## config.mk

```make
export PLATFORM = ihp-sg13g2
export DESIGN_NAME = vga_timing_gen
export DESIGN_NICKNAME = d
export VERILOG_FILES = /design/src/rtl/vga_timing_gen.sv
export SDC_FILE = /design/constraint.sdc
export NUM_CORES = 1
export LEC_CHECK = 0
export BUFFER_PORTS_ARGS = -buffer_cell sg13g2_buf_4
export CAP_MARGIN = 10
export CORE_AREA = 18 18 107 110
export DETAILED_ROUTE_END_ITERATION = 7
export DIE_AREA = 0 0 125 128
export PLACE_DENSITY = 0.44
export SLEW_MARGIN = 5
export SYNTH_ARGS = -nofsm -noshare
export SYNTH_HDL_FRONTEND = slang
export SYNTH_SLANG_ARGS = --single-unit
```

## constraint.sdc

```tcl
create_clock -name CLOCK_50 -period 1.2 [get_ports CLOCK_50]
set_input_delay 0 -clock CLOCK_50 [delete_from_list [all_inputs] [get_ports CLOCK_50]]
set_output_delay 0 -clock CLOCK_50 [all_outputs]
set_load 0.05 [all_outputs]
```

## src/rtl/vga_timing_gen.sv

```systemverilog
// rtl/vga_timing_gen.sv - VGA raster timing generator: pixel divider, h/v counters, sync/blank/strobe decode.
// Optional colour-bar test pattern on red/green/blue when VGA_TEST_PATTERN_EN is defined.
module vga_timing_gen #(
  parameter int H_ACTIVE = 640,
  parameter int H_FP     = 16,
  parameter int H_SYNC   = 96,
  parameter int H_BP     = 48,
  parameter int V_ACTIVE = 480,
  parameter int V_FP     = 10,
  parameter int V_SYNC   = 2,
  parameter int V_BP     = 33,
  parameter int CLK_DIV  = 2,
  parameter int CNT_W    = 10,
  parameter bit HS_POL   = 1'b0,
  parameter bit VS_POL   = 1'b0
) (
  input  logic             CLOCK_50,
  input  logic             reset,
  output logic             HS,
  output logic             VS,
  output logic             blank,
  output logic [CNT_W-1:0] row,
  output logic [CNT_W-1:0] col,
  output logic             pix_tick,
  output logic             line_start,
  output logic             frame_start
`ifdef VGA_TEST_PATTERN_EN
  ,
  output logic [7:0]       red,
  output logic [7:0]       green,
  output logic [7:0]       blue
`endif
);

  localparam int H_TOTAL = H_ACTIVE + H_FP + H_SYNC + H_BP;
  localparam int V_TOTAL = V_ACTIVE + V_FP + V_SYNC + V_BP;
  localparam int DIV_W   = (CLK_DIV > 1) ? $clog2(CLK_DIV) : 1;

  localparam logic [DIV_W-1:0] DIV_LAST     = DIV_W'(CLK_DIV - 1);
  localparam logic [CNT_W-1:0] H_LAST       = CNT_W'(H_TOTAL - 1);
  localparam logic [CNT_W-1:0] V_LAST       = CNT_W'(V_TOTAL - 1);
  localparam logic [CNT_W-1:0] H_ACT_END    = CNT_W'(H_ACTIVE);
  localparam logic [CNT_W-1:0] V_ACT_END    = CNT_W'(V_ACTIVE);
  localparam logic [CNT_W-1:0] H_SYNC_START = CNT_W'(H_ACTIVE + H_FP);
  localparam logic [CNT_W-1:0] H_SYNC_END   = CNT_W'(H_ACTIVE + H_FP + H_SYNC);
  localparam logic [CNT_W-1:0] V_SYNC_START = CNT_W'(V_ACTIVE + V_FP);
  localparam logic [CNT_W-1:0] V_SYNC_END   = CNT_W'(V_ACTIVE + V_FP + V_SYNC);

  logic [DIV_W-1:0] div_q, div_d;
  logic [CNT_W-1:0] h_q, h_d;
  logic [CNT_W-1:0] v_q, v_d;
  logic             tick;
  logic             hs_win;
  logic             vs_win;

  // With CLK_DIV=1 div_q is pinned at 0, so the tick is permanently high.
  assign tick = (div_q == DIV_LAST);

  always_comb begin
    div_d = div_q;
    h_d   = h_q;
    v_d   = v_q;
    if (tick) begin
      div_d = '0;
      if (h_q == H_LAST) begin
        h_d = '0;
        v_d = (v_q == V_LAST) ? '0 : v_q + 1'b1;
      end else begin
        h_d = h_q + 1'b1;
      end
    end else begin
      div_d = div_q + 1'b1;
    end
  end

  always_ff @(posedge CLOCK_50) begin
    if (reset) begin
      div_q <= '0;
      h_q   <= '0;
      v_q   <= '0;
    end else begin
      div_q <= div_d;
      h_q   <= h_d;
      v_q   <= v_d;
    end
  end

  assign hs_win      = (h_q >= H_SYNC_START) && (h_q < H_SYNC_END);
  assign vs_win      = (v_q >= V_SYNC_START) && (v_q < V_SYNC_END);
  assign HS          = HS_POL ? hs_win : ~hs_win;
  assign VS          = VS_POL ? vs_win : ~vs_win;
  assign blank       = (h_q >= H_ACT_END) || (v_q >= V_ACT_END);
  assign row         = v_q;
  assign col         = h_q;
  assign pix_tick    = tick;
  assign line_start  = tick && (h_q == '0);
  assign frame_start = tick && (h_q == '0) && (v_q == '0);

`ifdef VGA_TEST_PATTERN_EN
  // Bar width falls back to one pixel when the line is narrower than eight pixels.
  localparam int BAR_W = (H_ACTIVE / 8 > 0) ? (H_ACTIVE / 8) : 1;

  logic [CNT_W-1:0] bar_full;
  logic [2:0]       bar;

  assign bar_full = h_q / CNT_W'(BAR_W);
  assign bar      = (bar_full > CNT_W'(7)) ? 3'd7 : bar_full[2:0];
  assign red      = (!blank && bar[2]) ? 8'hFF : 8'h00;
  assign green    = (!blank && bar[1]) ? 8'hFF : 8'h00;
  assign blue     = (!blank && bar[0]) ? 8'hFF : 8'h00;
`endif

endmodule

```

* Word-level counts from Yosys, hierarchy flattened
Cells that the tools add are included.
** Word-level totals
- Bits of input ports :: 2
- Logic and storage cells :: 27
- Bits in registers :: 21
- Output and inout port bits :: 26
** Cells by class
- Reduce and logical (&&, ||, !) cells :: 9
- $add $sub $neg :: 3
- Bitwise gates (word level) :: 2
- Magnitude comparators :: 6
- Multiplexer cells :: 2
- Equal/unequal tests :: 2
** Operator list (count)
- adder 10 x 1 -> 10 bit (second input constant) :: 2
- == test 10 bit (second input constant) :: 2
- greater-or-equal comparator 10 bit (second input constant) :: 2
- greater-or-equal comparator 10 x 9 -> 1 bit (second input constant) :: 2
- zero test 10 bit :: 2
- two-way mux 10 bit :: 2
- < comparator 10 bit (second input constant) :: 1
- < comparator 10 x 9 -> 1 bit (second input constant) :: 1
- logical AND 1 bit :: 4
- NOT 1 bit :: 2
- AND reduction 2 bit :: 1
- OR reduction 2 bit :: 1
- adder 1 bit (second input constant) :: 1
- logical OR 1 bit :: 1

* Logic depth before layout (Yosys ltp)
Gate-level depths: netlist (run 1).
- Word-level depth :: 3
- Mapped depth :: 6
- Mapped depth without buffers :: 4

* Least setup slack after synthesis (run 1)
No wires, ideal clock.
- Path kind :: flip-flop to flip-flop
- Start point :: reg div_q (netlist: pix_tick)
- End point :: reg v_q[8] (netlist: row[8])
- Arrival :: 1.149 ns
- Path buffers :: 2
- Setup time :: 0.126 ns
- Setup slack :: -0.075 ns
- Period minus slack after synthesis :: 1.275 ns
- Stages on the path, launching flop included :: 7
- Required time :: 1.074 ns
- Cell sequence :: dfrbpq_1 > nand4_1 > or4_1 > buf_4 > buf_4 > o21ai_1 > a21oi_1
** Between the ends
- Longest elaborated chain between the ends :: 1
** Ends and longest elaborated chain
- start, declared :: RTL line 49 : logic [DIV_W-1:0] div_q, div_d;
- start signal, assigned :: RTL line 82 : div_q <= div_d;
- AND reduction 2 bit (no line)
- end signal, assigned :: RTL line 84 : v_q <= v_d;
- end, declared :: RTL line 51 : logic [CNT_W-1:0] v_q, v_d;
No other way between the ends.
A chain may end at the register's enable or synchronous reset.

* Final worst setup path (run 1)
- Start point :: reg div_q (netlist: pix_tick)
- End point :: reg v_q[7] (netlist: row[7])
Same word-level chain as after synthesis.

==> results list, run 1 <==
* Type of the most critical hold path: in -> reg
- Highest ir drop seen on vdd: 4480 uV
- Setup violations remaining at the end of the flow were counted as 0.
* First-pass GRT wire length: roughly 8000 um
- The worst setup path is of the reg -> reg kind.
* Xor and xnor fraction of the mapped netlist area: 0.0676
- For this block, the routed nets add up to 4770 um of wire.
* Final slew viol count: 0
- Pwr per Cell Area: 468 nW/um^2
* Number of max-fanout violations in the final report: 0
- Die width: 125 um
- Switching share of total power: 0.169
- Yosys instantiated no cell more often than dfrbpq_1.
- Sw Pwr: 0.235 mW
- Total count of hold-check failures in the final report: 0
* Cell-by-cell listing of the critical path: nand4_1 -> or4_1 -> buf_2 -> or3_1 -> a21oi_1
* Well Taps: 0
- At the pin with the least slew margin, the transition time is 0.194 ns.
- Critical R2R Capture: row[7]
- By area, the combinational part of the netlist is dominated by simple AND/OR/NAND/NOR gates.
- The share of total power dissipated in sequential elements is 0.691.
* Cells after synthesis: roughly 130
- Pleak: 324 nW
- Critical path startpoint category: flop
- For this run, the number of Yosys warnings is 1.
* Wirelength per Cell: 23.2 um
- Ranked by total cell area, the synthesized netlist is headed by dfrbpq_1 48%, xor2_1 4.7%, o21ai_1 4.6%.
- 28 I/O pins were placed.
* Total Nets Final: 207
* Seq/Total Area, Yosys: 0.479
* Maximum number of pins on one net before global-route repair: 9
- Static timing analysis puts the maximum clock frequency at 887 MHz.
- Setup clock skew after layout: 0.00386 ns
- Most used standard cells in the synthesized netlist: 21 x dfrbpq_1, 11 x o21ai_1, 10 x a21oi_1, 10 x nor2_1
- DR vias: 1141
- Of the total power, the clock network draws 0.240.
- The flow ran to the end, and the final reports show no timing, DRC or antenna violations.
- Min Clock Period, post-route: roughly 1.1 ns
- The cell family contributing the most delay on the critical path is simple AND/OR/NAND/NOR gates.
* DIE AREA: 16000 sq um
* Source-to-sink clock delay at the later pin of the worst-skew pair: 0.19 ns
- After synthesis, the share of cell area in mux cells is 0.
- The largest total area in the synthesized netlist belongs to dfrbpq_1.
- Count of cells along the worst register-to-register path: 5
- Among all flip-flop cells after synthesis, the most frequent one is dfrbpq_1.
- Startpoint of the most critical setup path: pix_tick
- Compound-Gate Fraction of Synth Area: 0.0887
- For this design, the sink count on the clock tree is 21.
* Clock slew at the register clock pins of the worst setup and hold paths: 0.05 ns
- After detailed routing, the number of remaining DRC violations is 0.
* Share of post-route cells with drive strength above 1: 0.238
- Detailed placement ended at an HPWL of 3710 um.
- The total overflow left after global routing is 0.
- Slowest cell on crit path: or4_1
* Kind of end point of the critical path: flop
- For the worst setup path, the data required time is between 1 and 1.5 ns.
- Setup repair after global routing could not meet its margin everywhere.
- Clock Root Buffer: buf_4
- Area share of the largest cell type after synthesis: 0.479
- For this run, the total global-route usage over all layers was measured as 0.0448.
- The via count of the first global-routing pass came to 1223.
* Final RePlAce weighted congestion: 0.495
* Delay of the slowest cell on the worst path: ~0.27 ns
- The number of placed instances, taps included, is around 200.
- Signed area change from the synthesized netlist to the final layout: 37.8%
- Synthesis instantiated 25 different standard cells from the library.
- In this run, CTS created clock tree buffers numbering 5.
- Headroom to the max-slew limit came out at 0.923.
* Count of state elements after synthesis: 21
- In this run the remaining antenna-violating nets after routing total 0.
- Final worst path period share: 0.939
* Clock tree from TritonCTS: built
* Critical path buffers and inverters: 1
* Max-capacitance violation count: 0
- The initial antenna violation count came to 0.
- Cell internal pwr: 1.15 mW
- Hold is met by about 0.35 ns.
* Area of the mapped netlist: 2150 sq um
- Per-instance average area after synthesis: 16.2 sq um
- Crit path DAT: around 1.2 ns
- Number of non-filler instances in the completed layout: 206
- The startpoint identified for the worst register-to-register timing path is pix_tick.
- In this run the deepest clock path goes through 2 buffers.
* First drt pass iteration count: 4
- Maximum level of the CTS H-tree: 2
* DRC violation total after the first TritonRoute iteration: 43
- Critical path fanouts, max: 8
- Depth of the critical timing path with buffers and inverters included: 5
* Port Buffer Count: 27
* CP endpoint: row[7]
- The repair_antennas step left the layout with diodes totalling 0.
* Effective utilization at floorplan: 0.268
- Reg-to-reg setup timing slack: 0.07 ns
- Standard-cell row count: 24
* Ratio of routed vias to standard cells: approximately 5.5
- Basic-gate share of the synthesized area counting and, or, nand and nor cells: 0.316
- Logic pwr share: 0.069
- Vertical extent of the die: between 100 and 150 um
- The core region is 8010 sq um.
## flip-flops by register name, indices dropped and copies added (netlist names)
name	cells
col	10
pix_tick	1
row	10
## power groups by stage
stage	Sequential, mW	Clock (mW)	Combinational [mW]
floorplan	0.989	0	0.0366
global placement	0.971	0	0.0868
detailed placement	0.971	0	0.0880
CTS	0.957	0.349	0.0902
global route	0.956	0.384	0.104
finish	0.958	0.333	0.0952
## routing by layer
layer   global-route usage  up-vias  wire, um
Metal5                   0        -         0
Metal4            0.000913        0        57
Metal3              0.0687        9      2110
Metal2               0.116      518      2600
Metal1                   -      614         -
## worst min-delay path by stage
stage | slack [ns] | cells past startpoint | to | from
2_1_floorplan | 0.21 | 2 | row[6] | reset
6_report | 0.35 | 3 | col[7] | reset
4_1_cts | 0.35 | 3 | col[7] | reset
3_5_place_dp | 0.18 | 2 | col[7] | reset
5_1_grt | 0.35 | 3 | col[5] | reset
3_3_place_gp | 0.18 | 2 | row[5] | reset
## through the flow
stage                     setup TNS (ns)  setup slack (ns)  utilization  power (mW)  instance area, sq um
after global placement                 0            0.0647        0.348        1.06                  2790
after global routing            -0.00498          -0.00498        0.369        1.44                  2960
final                                  0            0.0728        0.369        1.39                  2960
after CTS                              0            0.0119        0.361        1.40                  2890
after detailed placement               0            0.0550        0.348        1.06                  2790
after floorplan                        0           0.00865            -        1.03                  2300
## worst reg2reg max path: stages (launching register included)
cell	delay [ns]
dfrbpq_2	0.20
nand4_1	0.19
or4_1	0.27
buf_2	0.13
or3_1	0.16
a21oi_1	0.07
## placed cells by master, fill, tap and decap left out, types with 2 or more instances in the layout
cell type	count
a21oi_1	10
and2_1	4
and4_1	2
and4_2	2
buf_1	18
buf_2	5
buf_4	33
dfrbpq_1	17
dfrbpq_2	4
inv_1	9
nand2_1	8
nand3_1	7
nand3b_1	4
nand4_1	8
nor2_1	10
nor3_1	6
nor4_2	4
o21ai_1	11
or3_1	4
or4_1	2
tiehi	21
xnor2_1	3
xor2_1	7
## final cells by class
| class | count | area [sq um] |
|---|---|---|
| clock buffer | 5 | 72.6 |
| timing repair buffer | 52 | 599 |
| sequential | 21 | 1040 |
| multi-input combinational | 98 | 1050 |
| tie | 21 | 152 |
| fill | 552 | 5050 |
| clock inverter | 3 | 16.3 |
| inverter | 6 | 32.7 |
## logic make-up after synthesis
logic type                after synthesis
AOI/OAI and AO/OA                      21
xor gates and xnor gates               10
buffers and inverters                  13
DFF                                    21
other                                   1
and+or+nand+nor                        67
## what timing repair did
item                                    in CTS  in global routing
setup buffers                                0                  2
endpoints found under the setup margin       0                 10
hold buffers                                 1                  0
resized for setup                            0                 12
endpoints found under the hold margin        5                  0
Power figures use the tool's default switching activity.
==> run 2, diff against run 1 <==
Settings changed: CORE_AREA 18 18 107 110 to 18 18 83 86, DIE_AREA 0 0 125 128 to 0 0 101 104, MAX_ROUTING_LAYER from default to Metal4, PLACE_DENSITY 0.44 to 0.75, TNS_END_PERCENT from default to 5.
==> results list, run 2 (synthesis results as in run 1) <==
* Number of antenna violations at the first check in global routing: 0 (unchanged)
- Maximum level of the CTS H-tree: 2 (unchanged)
- Share of post-route cells with drive strength above 1: 0.229 (was 0.238)
* Wirelength per Cell: 21.4 um (was 23.2 um)
- The via count of the first global-routing pass came to 1122 (was 1223).
- The net switching share of the total power came to 0.167 (was 0.169).
- Number of max-fanout violations in the final report: 0 (unchanged)
* Area taken by multi-input logic gates: 1050 sq um (unchanged)
* Total count of hold-check failures in the final report: 0 (unchanged)
- The number of buffers created by CTS is 5 (unchanged).
- The total count of max-transition violations in the final report came to 0 (unchanged).
- Transition time at the pin with the least slew margin: 0.191 ns (was 0.194 ns)
- The violation count after the first detailed-route iteration is 31 (was 43).
- Maximum buffer depth of the clock tree: 2 (unchanged)
* Clock Root Buffer: buf_2 (was buf_4)
* Pleak: 93.3 nW (was 324 nW)
- Commonest non-fill, non-tap cell in the layout: buf_4 (unchanged)
- The combined global-route utilization of all metal layers came to 0.0843 (was 0.0448).
* Kind of end point of the critical path: flop (unchanged)
- Setup repair after global routing missed its margin: yes (unchanged)
- Signed area change from the synthesized netlist to the final layout: 35.6% (was 37.8%)
- The total detailed-routing wirelength is 4310 um (was 4770 um).
- The final critical delay including setup and external delays was 1.15 ns (was 1.13 ns).
* Core Footprint: 4130 sq um (was 8010 sq um)
* Critical path required time: 1.27 ns (about the same)
- Vertical extent of the die: 104 um (was 128 um)
- Post-detailed-placement half-perimeter wirelength: 3260 um (was 3710 um)
- Instance count after placement with tap cells included: 190 (was 195)
- The maximum number of pins on one net before global-route repair was 9 (unchanged).
* DR vias: 1104 (was 1141)
- The worst-case vdd ir drop was 3020 uV (was 4480 uV).
* Clock tree from TritonCTS: built (unchanged)
* Source-to-sink clock delay at the later pin of the worst-skew pair: 0.19 ns (about the same)
- Total Nets Final: 202 (was 207)
- Post-Route Hold Slack: 0.297 ns (was 0.354 ns)
- Logic pwr share: 0.071 (was 0.069)
* Critical path fanouts, max: 7 (was 8)
- Final RePlAce weighted congestion: 0.594 (was 0.495)
* Port Buffer Count: 27 (unchanged)
- Die width: 101 um (was 125 um)
* Number of antenna cells inserted: 0 (unchanged)
- Commonest non-fill, non-tap cells in the layout: 26 x buf_4, 21 x tiehi, 17 x dfrbpq_1, 14 x buf_1, 11 x o21ai_1 (was 33 x buf_4, 21 x tiehi, 18 x buf_1, 17 x dfrbpq_1, 11 x o21ai_1).
- Setup_tns: 0 ns (unchanged)
* Remaining max-slew budget at the tightest pin: 0.924 (was 0.923)
* Well Taps: 0 (unchanged)
* Cell internal pwr: 1.08 mW (was 1.15 mW)
- The number of remaining DRC errors is 0 (unchanged).
- The number of failing setup endpoints in the final timing report came to 0 (unchanged).
- The part of the power in the clock network was 0.189 (was 0.240).
- First drt pass iteration count: 4 (unchanged)
* Area used by sequential logic in the layout: 1040 sq um (unchanged)
* First-pass GRT wire length: 7010 um (was 7800 um)
- Max-capacitance violation count: 0 (unchanged)
- The power per unit of standard cell area was 445 nW/um^2 (was 468 nW/um^2).
- The path category of the worst min-delay check is reg -> reg (was in -> reg).
- The setup skew after layout came to 0.0115 ns (was 0.00386 ns).
- Crit Path Category: reg -> reg (unchanged)
- The number of filler cells placed in the layout came to 196 (was 552).
- The row count is 17 (was 24).
- Count of clock tree sinks: 21 (unchanged)
* Clock slew at the register clock pins of the worst setup and hold paths: 0.07 ns (was 0.05 ns)
- Ratio of routed vias to standard cells: 5.49 (was 5.54)
- Sequential share of power: 0.740 (was 0.691)
* Sw Pwr: 0.216 mW (was 0.235 mW)
- The post-route clock period utilization came to 0.957 (was 0.939).
* Status: finished, final reports clean (unchanged)
- Crit path DAT: 1.22 ns (was 1.20 ns)
* Number of non-filler instances in the completed layout: 201 (was 206)
* Max Freq: 871 MHz (was 887 MHz)
- The overall die area came to 10500 sq um (was 16000 sq um).
- Post-route ant nets: 0 (unchanged)
- Post-route total power: 1.29 mW (was 1.39 mW)
- The number of primary I/O pins came to 28 (unchanged).
- Effective utilization at floorplan: 0.520 (was 0.268)
* Total congestion overflow after global routing: 0 (unchanged)
* Critical path startpoint category: flop (unchanged)
run 2: cell types whose count changed in the layout (fill, tap and decap cells not counted):
cell / change
buf_8: +2
and4_2: -2
and3_2: -1
and4_1: +2
nor2_2: +1
buf_4: -7
buf_1: -4
nor2_1: -1
buf_2: +4
and3_1: +1
run 2: area by class of cell:
class	count	area share
Clock buffer	5	0.0156
Multi-Input combinational cell	98	0.361
Clock inverter	3	0.00561
Timing Repair Buffer	47	0.199
Sequential cell	21	0.356
Inverter	6	0.0112
Tie cell	21	0.0523
run 2: critical path: stages, from the launching register on:
cell and delay, ns:
dfrbpq_2 0.24, nand4_1 0.17, or4_1 0.24, buf_2 0.12
or3_1 0.16, a21oi_1 0.08
run 2: power by group through the flow:
stage / combinational (mW) / clock, mW / sequential [mW]
final: 0.0919 / 0.244 / 0.959
after detailed placement: 0.0782 / 0 / 0.976
after floorplan: 0.0366 / 0 / 0.989
after global placement: 0.0782 / 0 / 0.975
after global routing: 0.0988 / 0.286 / 0.956
after CTS: 0.0821 / 0.252 / 0.957
run 2: path summary, 6_finish.rpt:
| path | startpoint | endpoint | slack (ns) | depth (start not counted) |
|---|---|---|---|---|
| max reg2reg | col[1] | row[8] | 0.05 | 5 |
| max | col[1] | row[8] | 0.05 | 5 |
| min reg2reg | pix_tick | pix_tick | 0.30 | 1 |
| min | pix_tick | pix_tick | 0.30 | 1 |
run 2: timing repair:
item	4_1_cts	5_1_grt
hold endpoints to repair	5	0
pin swaps	1	2
gates resized for setup	1	8
setup buffers	1	1
hold buffers	1	0
setup endpoints to repair	1	13
run 2: through the flow:
step                 util  instance area (sq um)  setup slack (ns)
global route        0.705                   2910           -0.0216
global placement    0.666                   2750            0.0633
finish              0.705                   2910            0.0513
floorplan               -                   2300           0.00865
CTS                 0.687                   2840            0.0251
detailed placement  0.666                   2750            0.0510
run 2: metal layers:
| layer | global-route usage | vias to the layer above | routed length (um) |
|---|---|---|---|
| Metal5 | - | - | 0 |
| Metal4 | 0.00142 | 0 | 105 |
| Metal3 | 0.0841 | 22 | 1690 |
| Metal2 | 0.167 | 473 | 2520 |
| Metal1 | - | 609 | - |
